--- config.mk ---
export PLATFORM = ihp-sg13g2
export DESIGN_NAME = video_window_clipper
export DESIGN_NICKNAME = d
export VERILOG_FILES = /design/src/rtl/video_clip_pkg.sv /design/src/rtl/clip_pos_counter.sv /design/src/rtl/video_window_clipper.sv
export SDC_FILE = /design/constraint.sdc
export NUM_CORES = 1
export LEC_CHECK = 0
export BUFFER_PORTS_ARGS = -buffer_cell sg13g2_buf_2
export CORE_MARGIN = 20
export CORE_UTILIZATION = 28
export CTS_CLUSTER_DIAMETER = 100
export DETAILED_ROUTE_END_ITERATION = 16
export PLACE_DENSITY_LB_ADDON = 0.1
export SLEW_MARGIN = 20
export SYNTH_ARGS = -nofsm -noshare
export SYNTH_HDL_FRONTEND = slang
export SYNTH_HIERARCHICAL = 1
export SYNTH_SLANG_ARGS = --single-unit
export TNS_END_PERCENT = 30
--- constraint.sdc ---
create_clock -name pclk -period 3.8 [get_ports pclk]
set_input_delay 0.76 -clock pclk [delete_from_list [all_inputs] [get_ports pclk]]
set_output_delay 0.76 -clock pclk [all_outputs]
set_load 0.05 [all_outputs]
--- src/rtl/video_clip_pkg.sv ---
// Shared types and widths for the video window clipper.
// Window coordinates are 12 bit; position counters are 13 bit so that
// start+size sums of two 12-bit values never wrap.
package video_clip_pkg;

   localparam int COORD_W = 12;
   localparam int CNT_W   = 13;
   localparam int ACT_W   = 16;

   localparam logic [CNT_W-1:0] CNT_ONE = {{(CNT_W-1){1'b0}}, 1'b1};

   typedef enum logic [1:0] {
      CLIP_IDLE       = 2'd0,
      CLIP_WAIT_FRAME = 2'd1,
      CLIP_RUN        = 2'd2
   } clip_state_e;

   // One set of window coefficients, as presented on the inputs or as
   // held in the per-frame shadow copy.
   typedef struct packed {
      logic [COORD_W-1:0] top;
      logic [COORD_W-1:0] left;
      logic [COORD_W-1:0] width;
      logic [COORD_W-1:0] height;
   } window_t;

   // True when start <= pos < start+size, with the sum formed at CNT_W bits.
   function automatic logic in_range(input logic [CNT_W-1:0]   pos,
                                     input logic [COORD_W-1:0] start,
                                     input logic [COORD_W-1:0] size);
      logic [CNT_W-1:0] lo;
      logic [CNT_W-1:0] hi;
      lo = {1'b0, start};
      hi = {1'b0, start} + {1'b0, size};
      return (pos >= lo) && (pos < hi);
   endfunction

endpackage

--- src/rtl/clip_pos_counter.sv ---
// Position tracking for the clipper: in_vs active-edge and in_de falling-edge
// detection, pixel-in-line and line-in-frame counters. The *_idx outputs give
// the position of the pixel on the inputs this cycle; a frame edge coinciding
// with in_de makes that pixel pix 0 / line 0.
module clip_pos_counter
   import video_clip_pkg::*;
#(
   parameter logic VS_POL = 1'b1
) (
   input  logic             pclk,
   input  logic             prst,
   input  logic             in_vs,
   input  logic             in_de,
   output logic             vs_edge,
   output logic             de_fall,
   output logic [CNT_W-1:0] pix_idx,
   output logic [CNT_W-1:0] line_idx
);

   logic             vs_act;
   logic             vs_act_q;
   logic             de_q;
   logic [CNT_W-1:0] pix_cnt;
   logic [CNT_W-1:0] line_cnt;

   assign vs_act = (in_vs == VS_POL);

   // Edge strobes and the effective position of the current pixel.
   always_comb begin
      vs_edge  = vs_act & ~vs_act_q;
      de_fall  = ~in_de & de_q;
      pix_idx  = vs_edge ? '0 : pix_cnt;
      line_idx = vs_edge ? '0 : line_cnt;
   end

   // Previous-cycle sync levels; reset to inactive so a frame already in
   // progress at release is only picked up at its next active edge.
   always_ff @(posedge pclk) begin
      if (prst) begin
         vs_act_q <= 1'b0;
         de_q     <= 1'b0;
      end else begin
         vs_act_q <= vs_act;
         de_q     <= in_de;
      end
   end

   // Pixel counter: counts in_de cycles, cleared at the end of each line.
   always_ff @(posedge pclk) begin
      if (prst) begin
         pix_cnt <= '0;
      end else if (in_de) begin
         pix_cnt <= pix_idx + CNT_ONE;
      end else if (de_fall || vs_edge) begin
         pix_cnt <= '0;
      end
   end

   // Line counter: advances at each line end, cleared at frame start.
   always_ff @(posedge pclk) begin
      if (prst) begin
         line_cnt <= '0;
      end else if (vs_edge) begin
         line_cnt <= '0;
      end else if (de_fall) begin
         line_cnt <= line_cnt + CNT_ONE;
      end
   end

endmodule

--- src/rtl/video_window_clipper.sv ---
// Video window clipper: passes only the pixels inside a rectangular window
// of the native stream, with one cycle of latency on every output. Window
// coefficients are sampled once per frame at the in_vs active edge.
// There is no back-pressure: in_de qualifies each pixel and out_de qualifies
// each delivered pixel, one per pclk cycle.
module video_window_clipper
   import video_clip_pkg::*;
#(
   parameter int   DSIZE  = 24,
   parameter logic VS_POL = 1'b1,
   parameter logic HS_POL = 1'b1
) (
   input  logic               pclk,
   input  logic               prst,
   input  logic               enable,
   input  logic [COORD_W-1:0] top,
   input  logic [COORD_W-1:0] left,
   input  logic [COORD_W-1:0] width,
   input  logic [COORD_W-1:0] height,
   input  logic               in_vs,
   input  logic               in_hs,
   input  logic               in_de,
   input  logic [DSIZE-1:0]   in_data,
   output logic               out_vs,
   output logic               out_hs,
   output logic               out_de,
   output logic [DSIZE-1:0]   out_data,
   output logic [ACT_W-1:0]   out_hactive,
   output logic [ACT_W-1:0]   out_vactive,
   output logic               cfg_err,
   output logic [1:0]         dbg_state
);

   localparam logic [1:0] IDLE       = CLIP_IDLE;
   localparam logic [1:0] WAIT_FRAME = CLIP_WAIT_FRAME;
   localparam logic [1:0] RUN        = CLIP_RUN;

   logic [1:0]       state;
   logic [1:0]       state_nxt;
   logic             enable_q;

   logic             vs_edge;
   logic             de_fall;
   logic [CNT_W-1:0] pix_idx;
   logic [CNT_W-1:0] line_idx;

   window_t          win_in;
   window_t          shadow;
   window_t          win_eff;

   logic             run_en;
   logic             row_hit;
   logic             col_hit;
   logic             row_seen;
   logic             pix_hit;

   // Per-frame delivery bookkeeping used to flag truncated windows.
   logic             row_open;
   logic [CNT_W-1:0] row_pix;
   logic [CNT_W-1:0] lines_done;
   logic             short_seen;
   logic             line_end;
   logic             line_short;
   logic [CNT_W-1:0] lines_total;
   logic             frame_short;
   logic             zero_win;
   logic             err_set;
   logic             enable_rise;

   clip_pos_counter #(
      .VS_POL (VS_POL)
   ) u_pos (
      .pclk     (pclk),
      .prst     (prst),
      .in_vs    (in_vs),
      .in_de    (in_de),
      .vs_edge  (vs_edge),
      .de_fall  (de_fall),
      .pix_idx  (pix_idx),
      .line_idx (line_idx)
   );

   assign dbg_state = state;
   assign win_in    = {top, left, width, height};

   // Window compare; at a frame edge the freshly presented coefficients
   // apply to the pixel on that same cycle.
   always_comb begin
      win_eff  = vs_edge ? win_in : shadow;
      run_en   = enable && (state == RUN);
      col_hit  = in_range(pix_idx, win_eff.left, win_eff.width);
      row_hit  = in_range(line_idx, win_eff.top, win_eff.height);
      row_seen = in_de && run_en && row_hit;
      pix_hit  = row_seen && col_hit;
   end

   // Delivery checks for the frame that ends at this in_vs edge.
   always_comb begin
      line_end    = de_fall && row_open;
      line_short  = line_end && (row_pix < {1'b0, shadow.width});
      lines_total = lines_done + {{(CNT_W-1){1'b0}}, line_end};
      frame_short = vs_edge && run_en &&
                    (short_seen || line_short ||
                     (lines_total < {1'b0, shadow.height}));
      zero_win    = vs_edge && enable && (state != IDLE) &&
                    ((width == '0) || (height == '0));
      err_set     = frame_short || zero_win;
      enable_rise = enable && !enable_q;
   end

   // Next-state logic; dropping enable returns to IDLE from any state.
   always_comb begin
      state_nxt = state;
      if (!enable) begin
         state_nxt = IDLE;
      end else begin
         case (state)
            IDLE:       state_nxt = WAIT_FRAME;
            WAIT_FRAME: if (vs_edge) state_nxt = RUN;
            RUN:        state_nxt = RUN;
            default:    state_nxt = IDLE;
         endcase
      end
   end

   // State register and enable history.
   always_ff @(posedge pclk) begin
      if (prst) begin
         state    <= IDLE;
         enable_q <= 1'b0;
      end else begin
         state    <= state_nxt;
         enable_q <= enable;
      end
   end

   // Shadow coefficients, refreshed at every frame start.
   always_ff @(posedge pclk) begin
      if (prst) begin
         shadow <= '0;
      end else if (vs_edge) begin
         shadow <= win_in;
      end
   end

   // Count delivered lines and pixels-per-line of the running frame.
   always_ff @(posedge pclk) begin
      if (prst) begin
         row_open   <= 1'b0;
         row_pix    <= '0;
         lines_done <= '0;
         short_seen <= 1'b0;
      end else if (vs_edge || !run_en) begin
         row_open   <= row_seen;
         row_pix    <= {{(CNT_W-1){1'b0}}, pix_hit};
         lines_done <= '0;
         short_seen <= 1'b0;
      end else if (de_fall) begin
         row_open   <= 1'b0;
         row_pix    <= '0;
         lines_done <= lines_total;
         short_seen <= short_seen || line_short;
      end else begin
         if (row_seen) row_open <= 1'b1;
         if (pix_hit)  row_pix  <= row_pix + CNT_ONE;
      end
   end

   // Registered outputs: one pclk of latency from every input.
   always_ff @(posedge pclk) begin
      if (prst) begin
         out_vs      <= ~VS_POL;
         out_hs      <= ~HS_POL;
         out_de      <= 1'b0;
         out_data    <= '0;
         out_hactive <= '0;
         out_vactive <= '0;
      end else begin
         out_vs      <= in_vs;
         out_hs      <= in_hs;
         out_de      <= pix_hit;
         out_data    <= pix_hit ? in_data : '0;
         out_hactive <= {{(ACT_W-COORD_W){1'b0}}, shadow.width};
         out_vactive <= {{(ACT_W-COORD_W){1'b0}}, shadow.height};
      end
   end

   // Sticky configuration error, cleared by reset or a fresh enable.
   always_ff @(posedge pclk) begin
      if (prst) begin
         cfg_err <= 1'b0;
      end else if (enable_rise) begin
         cfg_err <= 1'b0;
      end else if (err_set) begin
         cfg_err <= 1'b1;
      end
   end

endmodule

Word level (Yosys, flattened, before mapping)
Index checks and enable logic that the tools add are counted.

Flip-flop bits (word level): 166. Input bits: 78. Output and inout bits: 62. Word-level logic and storage cells: 92.

Add/sub/neg operators: 6. Order comparisons: 6. Equal/unequal tests: 3. Mux-type cells: 13. Bitwise gates (word level): 6. Reduce and logical (&&, ||, !) cells: 35.

Operators with widths (count): 13-bit two-way mux (4); 48-bit two-way mux (1); 13-bit by 1-bit adder with 13-bit output, second input constant (3); 12-bit by 12-bit adder with 13-bit output (2); 13-bit by 12-bit >= comparator with 1-bit output (2); 13-bit by 12-bit < comparator with 1-bit output (2); 13-bit < comparator (2); 12-bit logical NOT (2); 1-bit logical AND (14); 13-bit by 1-bit adder with 13-bit output (1); 2-bit OR reduction (5); 1-bit logical OR (6); 1-bit two-way mux (6); 2-bit one-hot mux with 3 select lines (1); 3-bit nonzero test (2); 1-bit inverter (4); 2-bit nonzero test (2); 3-bit OR reduction (1); 1-bit bitwise AND (2); 2-bit by 1-bit == test with 1-bit output, second input constant (1); 2-bit == test, second input constant (1); 1-bit logical NOT (2); 2-bit logical NOT (1); 2-bit two-way mux (1); 2-bit by 1-bit != test with 1-bit output, second input constant (1).

Depth between registers and ports, before layout
Gate-level depths: netlist (run 1).

Word-level depth: 11. Mapped depth: 26. Mapped depth without buffers: 18.

Hierarchy
The synthesis (run 1) kept the hierarchy.

Modules (own cells, without submodules): video_window_clipper (times used 1, cells an instance 1084, area an instance 15646.4 sq um, sequential area each 6417.5 sq um); clip_pos_counter (times used 1, cells an instance 197, area an instance 2991.9 sq um, sequential area each 1371.7 sq um).

Least setup slack after synthesis (run 1)
No wires, ideal clock.

Kind: input to register. Start point: input in_vs. End point: register row_pix[5]. Library setup time: 0.126 ns. Arrival: 3.539 ns. Required time: 3.674 ns. Slack: 0.135 ns. Stages: 22. Path buffers: 6. Path through: nand2b_1 buf_1 inv_1 buf_1 buf_16 buf_16 mux2_1 a21o_1 a21o_1 buf_4 a221oi_1 or4_1 nand4_1 nor3_1 a22oi_1 and2_1 nand4_1 nand4_1 buf_4 nor4_2 a21o_1 a21oi_1.

Cells in the longest elaborated chain, start to end: 7. Elaborated cells between the ends (all ways): 16.

Ends and longest elaborated chain: from (decl) (RTL line video_window_clipper.sv:20) `input logic in_vs,`; 1-bit bitwise AND (*) (RTL line clip_pos_counter.sv:30) `vs_edge = vs_act & ~vs_act_q;`; named net vs_edge (RTL line video_window_clipper.sv:42) `logic vs_edge;`; 48-bit two-way mux; 12-bit by 12-bit adder with 13-bit output (RTL line video_clip_pkg.sv:34) `hi = {1'b0, start} + {1'b0, size};`; 13-bit < comparator (RTL line video_clip_pkg.sv:35) `return (pos >= lo) && (pos < hi);`; 1-bit logical AND (RTL line video_clip_pkg.sv:35); 1-bit logical AND (RTL line video_window_clipper.sv:93) `row_seen = in_de && run_en && row_hit;`; 1-bit logical AND (RTL line video_window_clipper.sv:94) `pix_hit = row_seen && col_hit;`; to (signal assigned) (RTL line video_window_clipper.sv:155) `row_pix <= {{(CNT_W-1){1'b0}}, pix_hit};`; to (signal assigned) (RTL line video_window_clipper.sv:165) `if (pix_hit) row_pix <= row_pix + CNT_ONE;`; to (decl) (RTL line video_window_clipper.sv:59) `logic [CNT_W-1:0] row_pix;`.

The timed path passes the listed nets; every way through them passes the cells marked *. A chain may end at the register's enable or synchronous reset.

Worst setup path after layout (run 1)
Start point: input in_vs. End point: register row_pix[9].

Same word-level chain as after synthesis.

==> impl_metrics.py, run 1 <==
metrics = {
    "synth": {
        "avgSynthCellArea_sq_um": 14.55,
        "synth_xor_area_frac": 0.05374,
        "syn_area_sq_um": 18640,
        "synth.distinct_cells": 37,
        "synth_comb_area_leader": "simple AND/OR/NAND/NOR gates",
        "synth_compound_area_frac": 0.1583,
        "synthCells": 1281,
        "synth_seq_cells": 159,
        "yosys.area_share.simple": 0.2577,
        "ys_warn_count": 4,
        "ys_seq_area_frac": 0.4179,
        "ys.flop_type": "dfrbpq_1",
        "synthMuxAreaShare": 0.03904,
    },
    "die": {
        "die_area_sq_um": 88810,
        "die_w_um": 298.0,
        "initial_core_util": 0.2855,
        "die_h_um": 298.0,
        "taps": 0,
        "rows": 67,
        "coreArea_sq_um": 65280,
        "io_pins": 140,
    },
    "critical_path": {
        "critPathKind": "input port to flop",
        "r2r-end": "row_pix[9]",
        "timing.rr.start": "u_pos/vs_act_q",
        "critPathMaxFanout": 8,
        "worstSetupEndpointType": "flop",
        "r2r_setup_slack_ns": 0.64,
        "crit_path_start_kind": "input port",
        "cp_data_arrival_time_ns": 3.69,
        "required_ns": 4.06,
        "worst_r2r_path_depth": 23,
    },
    "timing": {
        "slew_headroom": 0.8546,
        "worstMarginPinSlew_ns": 0.3645,
        "fin_crit_ns": 3.428,
        "fmax_ghz": 0.2917,
        "maxSlewViolCount": 0,
        "drv_fanout": 1,
        "clock_skew_ns": 0.01906,
        "hold_viol": 0,
        "rsz0062_at_grt": "no",
        "setup_viol": 0,
        "fin_crit_sh": 0.9020,
    },
    "placement": {
        "place.gp.congestion": 0.5111,
        "placed_cells": 1581,
        "hpwl_um": 33550,
        "io_buffers": 131,
        "place_area_sq_um": 20980,
    },
    "clocking": {
        "path_clk_slew_ns": 0.03,
        "cts_setup_buffers": 0,
        "cts_buffers": 49,
        "tritoncts": "built",
        "hold_buffers": 0,
        "cts_max_level": 5,
        "cts_sinks": 159,
        "post_cts_resize_count": 0,
        "max-clock-path-buffers": 3,
        "clock_latency_ns": 0.39,
        "cts_root_buffer": "buf_8",
    },
    "min_path": {
        "hp-class": "flop to flop",
        "hold_depth": 2,
        "hold_end": "lines_done[12]",
        "worstHoldStart": "lines_done[12]",
    },
    "layout": {
        "antenna_cells": 0,
        "final_nets": 1710,
        "area_growth_pct": 20.64,
        "final_cell_mix": "dfrbpq_1, tiehi, buf_2, nor2_1, o21ai_1",
        "nFillCells": 4388,
        "final_cell_count_no_fill": 1631,
        "drive_gt1_frac": 0.1257,
        "final_area_sq_um": 22490,
    },
    "global_route": {
        "overflow": 0,
        "grtUsagemetal2": 0.1405,
        "use_metal4": 0,
        "grt_usage": 0.06204,
        "grt_pass1_wl_um": 64150,
        "busiest_layer": "Metal2",
        "metal3_usage": 0.1103,
        "grt_pass1_vias": 9504,
        "grt_max_degree": 17,
        "antenna_found_initial": 1,
    },
    "pwr": {
        "power.density_nw_per_um2": 207.9,
        "p_leak_nw": 2756,
        "ir_worst_vdd_uv": 4035,
    },
    "status": {
        "failed_checks": "max-fanout violations",
        "status": "finished, violations left",
    },
    "routing": {
        "ant_nets": 0,
        "drt_wl_total_um": 41720,
        "first_pass_iters": 4,
        "drc_errors": 0,
        "viasPerCell": 5.594,
        "drt_iter0_drc": 381,
        "wl_per_cell_um": 25.58,
        "dr_total_vias": 9123,
    },
    "flow_run": {
        "maxCapViolCount": 0,
    },
}
routing by layer:
metal   share of wire  wire, um
Metal2           0.50     20880
Metal3           0.49     20240
Metal4          0.015       605
Metal5              0         0
cells by family after synthesis:
logic type      Yosys count
xor+xnor                 69
flops                   159
other cells               3
compound gates          290
mux                      40
simple gates            543
buf+inv                 177
layout make-up:
cell class,count,area (sq um),share of cell area
Tie cell,167,1212,0.05390
Clock inverter,1,5.443,0.0002421
Multi-Input combinational cell,942,9484,0.4218
Inverter,93,506.2,0.02251
Clock buffer,49,1504,0.06689
Sequential cell,159,7789,0.3464
Timing Repair Buffer,220,1985,0.08828
power breakdown:
group          internal (mW)  switching, mW
Sequential              2.32         0.0217
Clock                   1.25          0.598
Combinational          0.191          0.295
Total                   3.76          0.914
cells in the mapped netlist (15+ instances only):
cell	count	share of area
xnor2_1	58	0.045
and2_1	65	0.032
nand3_1	48	0.023
o21ai_1	102	0.050
nor2_1	128	0.050
buf_1	56	0.022
nor3_1	29	0.014
or2_1	15	0.0073
dfrbpq_1	159	0.42
buf_2	15	0.0073
nand2b_1	22	0.011
nand4_1	28	0.016
a21oi_1	99	0.048
inv_1	93	0.027
a221oi_1	22	0.017
nor2b_1	66	0.032
mux2_1	39	0.038
a22oi_1	27	0.016
a21o_1	36	0.025
nand2_1	88	0.034
metrics by stage:
step,utilization,setup WS [ns],power (mW),hold slack (ns),setup TNS [ns]
global placement,0.3213,0.08266,2.844,0.2973,0
detailed placement,0.3213,-0.02588,2.844,0.2949,-0.02958
floorplan,-,0.1347,2.709,0.2731,0
global route,0.3445,0.1822,4.868,0.2963,0
finish,0.3445,0.3723,4.674,0.3070,0
CTS,0.3445,0.3916,4.730,0.2726,0
worst max-delay path, cell delays in order:
cell,delay [ns]
buf_2,0.07
nand2b_1,0.08
inv_1,0.07
buf_1,0.14
buf_2,0.15
buf_1,0.18
mux2_1,0.23
nand2_1,0.07
nand2_1,0.07
or3_1,0.16
o21ai_1,0.14
a21oi_1,0.11
a221oi_1,0.26
o21ai_1,0.19
buf_1,0.12
xnor2_1,0.09
a22oi_1,0.08
nand2b_1,0.05
o21ai_1,0.09
buf_8,0.11
nor3_2,0.15
buf_8,0.13
nand4_1,0.11
a21oi_1,0.09
worst max-delay path by stage:
stage                      from          to  slack, ns  cells past startpoint
final                     in_vs  row_pix[9]       0.37                     24
after global routing      in_vs  row_pix[5]       0.18                     24
after CTS                 in_vs  row_pix[5]       0.39                     24
after detailed placement  in_vs  row_pix[9]      -0.03                     24
after global placement    in_vs  row_pix[9]       0.08                     24
after floorplan           in_vs  row_pix[5]       0.13                     22
state kept, by name, indices dropped and copies added, names as in the netlist, 2 cells and up:
name	cells
dbg_state	2
out_data	24
out_hactive	12
lines_done	13
shadow	48
row_pix	13
u_pos/line_cnt	13
u_pos/pix_cnt	13
out_vactive	12
Power figures use the tool's default switching activity.
==> run 2, diff against run 1 <==
- CORE_UTILIZATION: 28 -> 30
==> run 2 against run 1 <==
Highest routed layer unchanged. Worst setup slack better by 0.016 ns. Critical path depth down 1. Clock skew down 0.011 ns. Combinational power down 0.8%. Register-to-register slack better by 0.02 ns. Largest power group unchanged. Sequential power about the same. Non-clock buffer count down 7. Count of clock-buffer cells in the layout unchanged. Maximum frequency up 0.47%. Design area down 0.27%. Clock power about the same. Die area down 5.8%. The flow still finishes with violations (max-fanout violations).
==> impl_metrics.py, run 2 (synthesized netlist as in run 1, its figures left out) <==
metrics = {
    "layout": {
        "top_register": "shadow",
        "final_cell_mix": "dfrbpq_1, tiehi, buf_2, nor2_1, o21ai_1",
        "reg.largest.list": "shadow (48), out_data (24)",
        "antenna_cells": 0,
        "final_nets": 1703,
        "area_growth_pct": 20.32,
        "nFillCells": 4006,
        "largest_register_ffs": 48,
        "drive_gt1_frac": 0.1281,
    },
    "clocking": {
        "clock_latency_ns": 0.38,
        "cts_max_level": 5,
        "cts_buffers": 49,
        "path_clk_slew_ns": 0.03,
        "cts_setup_buffers": 0,
        "cts_root_buffer": "buf_8",
        "hold_buffers": 0,
        "cts_sinks": 159,
        "max-clock-path-buffers": 3,
        "post_cts_resize_count": 0,
        "tritoncts": "built",
    },
    "global_route": {
        "grt_pass1_wl_um": 64120,
        "overflow": 0,
        "antenna_found_initial": 0,
        "grt_pass1_vias": 9626,
        "grt_usage": 0.06549,
        "grt_max_degree": 17,
    },
    "timing": {
        "setup_viol": 0,
        "hold_viol": 0,
        "worstMarginPinSlew_ns": 0.3660,
        "maxSlewViolCount": 0,
        "rsz0062_at_grt": "no",
        "final.setup.worst_slack_ns": 0.3883,
        "fin_crit_sh": 0.8978,
        "clock_skew_ns": 0.007906,
        "drv_fanout": 1,
        "fin_crit_ns": 3.412,
        "fmax_ghz": 0.2931,
        "whs_ns": 0.3060,
        "fin_setup_tns_ns": 0,
        "slew_headroom": 0.8540,
    },
    "routing": {
        "drc_errors": 0,
        "wl_metal2_um": 20960,
        "ant_nets": 0,
        "drt_wl_total_um": 41770,
        "wl_per_cell_um": 25.72,
        "topRoutingLayerUsed": "Metal4",
        "metal3_length_um": 20270,
        "wl_metal4_um": 535,
        "first_pass_iters": 4,
        "drt_iter0_drc": 325,
        "viasPerCell": 5.632,
        "dr_total_vias": 9146,
    },
    "die": {
        "coreArea_sq_um": 61090,
        "rows": 65,
        "taps": 0,
        "initial_core_util": 0.3051,
        "die_w_um": 289.3,
        "die_h_um": 289.3,
        "io_pins": 140,
        "die_area_sq_um": 83670,
    },
    "critical_path": {
        "worst_r2r_path_depth": 22,
        "cp_data_arrival_time_ns": 3.65,
        "timing.rr.start": "u_pos/vs_act_q",
        "crit_path_start_kind": "input port",
        "required_ns": 4.04,
        "critPathLaunch": "in_vs",
        "critPathSlowestCell": "a221oi_1",
        "worst-path-stages": 23,
        "max_stage_delay_ns": 0.25,
        "path_buf_inv": 7,
        "critPathMaxFanout": 8,
        "critPathTopFamily": "compound AO/OA/AOI/OAI gates",
        "r2r-end": "row_pix[5]",
        "critPathKind": "input port to flop",
        "crit_end": "row_pix[5]",
        "r2r_setup_slack_ns": 0.66,
        "worstSetupEndpointType": "flop",
        "worstPathCellList": "buf_2 > nand2b_1 > inv_1 > buf_8 > buf_2 > buf_1 > mux2_1 > nand2_1 > nand2_1 > or3_1 > o21ai_1 > a21oi_1 > a221oi_1 > o21ai_1 > o21ai_1 > a21oi_1 > nand2b_1 > o21ai_1 > buf_2 > nor4_2 > buf_2 > a21o_1 > a21oi_1",
    },
    "placement": {
        "post-place-ws_ns": 0.02438,
        "place.gp.congestion": 0.5648,
        "hpwl_um": 33480,
        "io_buffers": 131,
    },
    "min_path": {
        "hp-class": "flop to flop",
        "hold_depth": 2,
    },
    "status": {
        "status": "finished, violations left",
        "failed_checks": "max-fanout violations",
    },
    "pwr": {
        "p_leak_nw": 2508,
        "power.density_nw_per_um2": 208.1,
        "ir_worst_vdd_uv": 2448,
    },
    "flow_run": {
        "maxCapViolCount": 0,
    },
}
## run 2: cell types whose count changed in the layout (fill, tap and decap cells not counted), sizes merged
cell / before / now
buf: 269 / 262
## run 2: worst register-to-register path, stage delays in order, from the launching register on
cell,delay (ns)
dfrbpq_1,0.16
nand2b_1,0.09
inv_1,0.12
buf_8,0.11
buf_2,0.11
buf_1,0.17
mux2_1,0.21
nand2_1,0.06
nand2_1,0.06
or3_1,0.16
o21ai_1,0.18
a21oi_1,0.13
a221oi_1,0.25
o21ai_1,0.21
o21ai_1,0.17
a21oi_1,0.09
nand2b_1,0.09
o21ai_1,0.12
buf_2,0.16
nor4_2,0.06
buf_2,0.11
a21o_1,0.13
a21oi_1,0.06
## run 2: cell type report
cell class                 count  area [sq um]  share of cell area
multi-input combinational    942          9484              0.4229
timing repair buffer         213          1925             0.08584
inverter                      93         506.2             0.02257
tie                          167          1212             0.05405
clock inverter                 1         5.443           0.0002427
sequential                   159          7789              0.3473
clock buffer                  49          1504             0.06707
## run 2: power breakdown
group          internal [mW]  switching [mW]
clock network           1.25           0.595
registers               2.32          0.0219
logic                  0.189           0.292
total                   3.75           0.909
## run 2: worst min-delay path by stage
stage / start / end / slack (ns)
after global routing: dbg_state[1] / dbg_state[0] / 0.33
after CTS: shadow[18] / out_hactive[6] / 0.31
final: lines_done[12] / lines_done[12] / 0.31
after floorplan: shadow[18] / out_hactive[6] / 0.27
after detailed placement: dbg_state[1] / dbg_state[0] / 0.30
after global placement: lines_done[12] / lines_done[12] / 0.30
## run 2: metal layers
metal	GRT usage	vias up
Metal4	0.0006141	0
Metal3	0.1158	76
Metal5	0	-
Metal2	0.1484	4080
Metal1	-	4990
## run 2: per-stage QoR
stage          total power [mW]  std cells  utilization  instance area [sq um]
2_1_floorplan             2.709       1445            -                  19830
6_report                  4.666       1624       0.3671                  22430
3_3_place_gp              2.840       1574       0.3424                  20920
3_5_place_dp              2.840       1574       0.3424                  20920
5_1_grt                   4.860       1624       0.3671                  22430
4_1_cts                   4.724       1624       0.3671                  22430
==> run 3, diff against run 2 <==
- ABC_AREA: default -> 1
==> run 3 against run 2 <==
The flow still finishes with violations (max-fanout violations). Sequential cell count did not move. Maximum frequency is 5.6% higher. Final cell count fell by 3.9%. First-iteration DRC count is 14% lower. Sequential share of layout area is 3.6 points higher. Combinational power fell by 14%. Critical endpoint is now out_data[3]. Register-to-register slack better by 0.16 ns.
==> impl_metrics.py, run 3 <==
metrics = {
    "clocking": {
        "cts_sinks": 159,
        "tritoncts": "built",
        "cts_setup_buffers": 0,
        "max-clock-path-buffers": 3,
        "cts_buffers": 49,
        "clock_latency_ns": 0.37,
        "post_cts_resize_count": 0,
        "path_clk_slew_ns": 0.03,
        "cts_max_level": 5,
        "cts_root_buffer": "buf_8",
        "hold_buffers": 0,
    },
    "placement": {
        "post-place-ws_ns": 0.1527,
        "hpwl_um": 28250,
        "place_area_sq_um": 18800,
        "io_buffers": 131,
        "place.gp.congestion": 0.5053,
        "placed_cells": 1510,
    },
    "die": {
        "die_area_sq_um": 75110,
        "taps": 0,
        "io_pins": 140,
        "rows": 61,
        "die_h_um": 274.1,
        "initial_core_util": 0.3049,
        "coreArea_sq_um": 53900,
        "die_w_um": 274.1,
    },
    "routing": {
        "drt_iter0_drc": 278,
        "wl_per_cell_um": 22.13,
        "dr_total_vias": 7741,
        "drc_errors": 0,
        "first_pass_iters": 4,
        "drt_wl_total_um": 34530,
        "ant_nets": 0,
        "viasPerCell": 4.962,
    },
    "critical_path": {
        "critPathMaxFanout": 8,
        "cpMostUsedCell": "nand2_2",
        "max_stage_delay_ns": 0.17,
        "critPathKind": "input port to flop",
        "cp_data_arrival_time_ns": 3.48,
        "crit_path_start_kind": "input port",
        "critPathSlowestCell": "o21ai_1",
        "required_ns": 4.05,
        "path_buf_inv": 6,
        "critPathTopFamily": "simple AND/OR/NAND/NOR gates",
        "worstSetupEndpointType": "flop",
    },
    "min_path": {
        "hp-class": "flop to flop",
    },
    "pwr": {
        "ir_worst_vdd_uv": 12540,
        "p_leak_nw": 2167,
        "p_int_mw": 3.723,
        "power_frac_seq": 0.510,
        "power.density_nw_per_um2": 225.6,
        "combPwrFrac": 0.090,
        "power.switching_mw": 0.8566,
        "power.share.clock": 0.400,
        "switching_share": 0.1870,
    },
    "synth": {
        "yosys.area.top_type": "dfrbpq_1",
        "ys_warn_count": 4,
        "ys.flop_type": "dfrbpq_1",
        "yosys.area.top_type_share": 0.4739,
        "synth_area_leaders": "dfrbpq_1, nand2_1, nor2_1, inv_1, a21oi_1",
        "ys_seq_area_frac": 0.4739,
        "synth.distinct_cells": 35,
        "syn_area_sq_um": 16440,
        "ys_top_cells_by_count": "nand2_1, nor2_1, inv_1",
        "synthCells": 1191,
        "synth_seq_cells": 159,
        "avgSynthCellArea_sq_um": 13.80,
        "synthMostInstantiatedCell": "nand2_1",
    },
    "timing": {
        "clock_skew_ns": 0.006959,
        "setup_viol": 0,
        "slew_headroom": 0.8133,
        "worstMarginPinSlew_ns": 0.4682,
        "drv_fanout": 1,
        "rsz0062_at_grt": "no",
        "final.setup.worst_slack_ns": 0.5691,
        "fin_crit_ns": 3.231,
        "fin_crit_sh": 0.8502,
        "fin_setup_tns_ns": 0,
        "hold_viol": 0,
        "fmax_ghz": 0.3095,
        "maxSlewViolCount": 0,
    },
    "layout": {
        "antenna_cells": 0,
        "top_register": "shadow",
        "area_growth_pct": 23.56,
        "final_cell_mix": "nand2_1, nor2_1, inv_1, dfrbpq_1, tiehi",
        "final_area_sq_um": 20310,
        "reg.largest.list": "shadow (48), out_data (24)",
        "final_nets": 1639,
        "largest_register_ffs": 48,
        "final_cell_count_no_fill": 1560,
        "seqCellArea_sq_um": 7789,
        "layout_commonest_cell": "nand2_1",
        "multiInputGateArea_sq_um": 7151,
        "drive_gt1_frac": 0.1551,
        "nFillCells": 3600,
    },
    "status": {
        "status": "finished, violations left",
        "failed_checks": "max-fanout violations",
    },
    "global_route": {
        "grt_pass1_vias": 8290,
        "overflow": 0,
        "grt_max_degree": 17,
        "antenna_found_initial": 0,
        "grt_pass1_wl_um": 53940,
        "grt_usage": 0.06166,
    },
    "flow_run": {
        "maxCapViolCount": 0,
    },
}
## run 3: cell families (layout without fill, tap and decap cells)
family	Yosys count	count (layout)	synth area share
and+or+nand+nor	635	635	0.3177
buffers and inverters	210	415	0.08975
DFF	159	159	0.4739
AOI/OAI and AO/OA	151	151	0.08815
xor gates and xnor gates	33	33	0.02914
other	3	167	0.001325
## run 3: metal layers
| metal | global-route usage | wire length, um | vias to the layer above | share of wire |
|---|---|---|---|---|
| Metal4 | 0 | 327 | 0 | 0.0095 |
| Metal2 | 0.1413 | 17880 | 3282 | 0.52 |
| Metal3 | 0.1083 | 16320 | 50 | 0.47 |
| Metal1 | - | - | 4409 | - |
| Metal5 | 0 | 0 | - | 0 |
## run 3: path summary, 6_finish.rpt
kind | startpoint | endpoint | slack, ns | cells after the start
worst max-delay path | in_vs | out_data[3] | 0.57 | 32
worst min-delay path | cfg_err | cfg_err | 0.29 | 2
worst max register to register | u_pos/vs_act_q | out_data[3] | 0.82 | 30
worst min register to register | cfg_err | cfg_err | 0.29 | 2
## run 3: cell type report
cell class | count | share of cell area
Tie cell | 167 | 0.05968
Inverter | 170 | 0.04681
Clock buffer | 49 | 0.07406
Clock inverter | 1 | 0.0002680
Sequential cell | 159 | 0.3835
Multi-Input combinational cell | 819 | 0.3521
Timing Repair Buffer | 195 | 0.08353
## run 3: stage by stage
stage / total power, mW / hold slack (ns) / utilization
2_1_floorplan: 2.653 / 0.2613 / -
3_3_place_gp: 2.769 / 0.2861 / 0.3488
3_5_place_dp: 2.770 / 0.2865 / 0.3488
4_1_cts: 4.629 / 0.2956 / 0.3768
5_1_grt: 4.762 / 0.3128 / 0.3768
6_report: 4.581 / 0.2899 / 0.3768
## run 3: worst min-delay path, delay by kind of cell (launching register included)
family | cells | cell delay [ns]
flops | 1 | 0.17
buf+inv | 1 | 0.03
compound gates | 1 | 0.05
## run 3: power groups by stage
stage                     logic, mW  registers, mW  clock network (mW)
after floorplan               0.283           2.37                   0
after global placement        0.415           2.35                   0
after detailed placement      0.416           2.35                   0
after CTS                     0.418           2.34                1.88
after global routing          0.472           2.34                1.95
final                         0.414           2.34                1.83
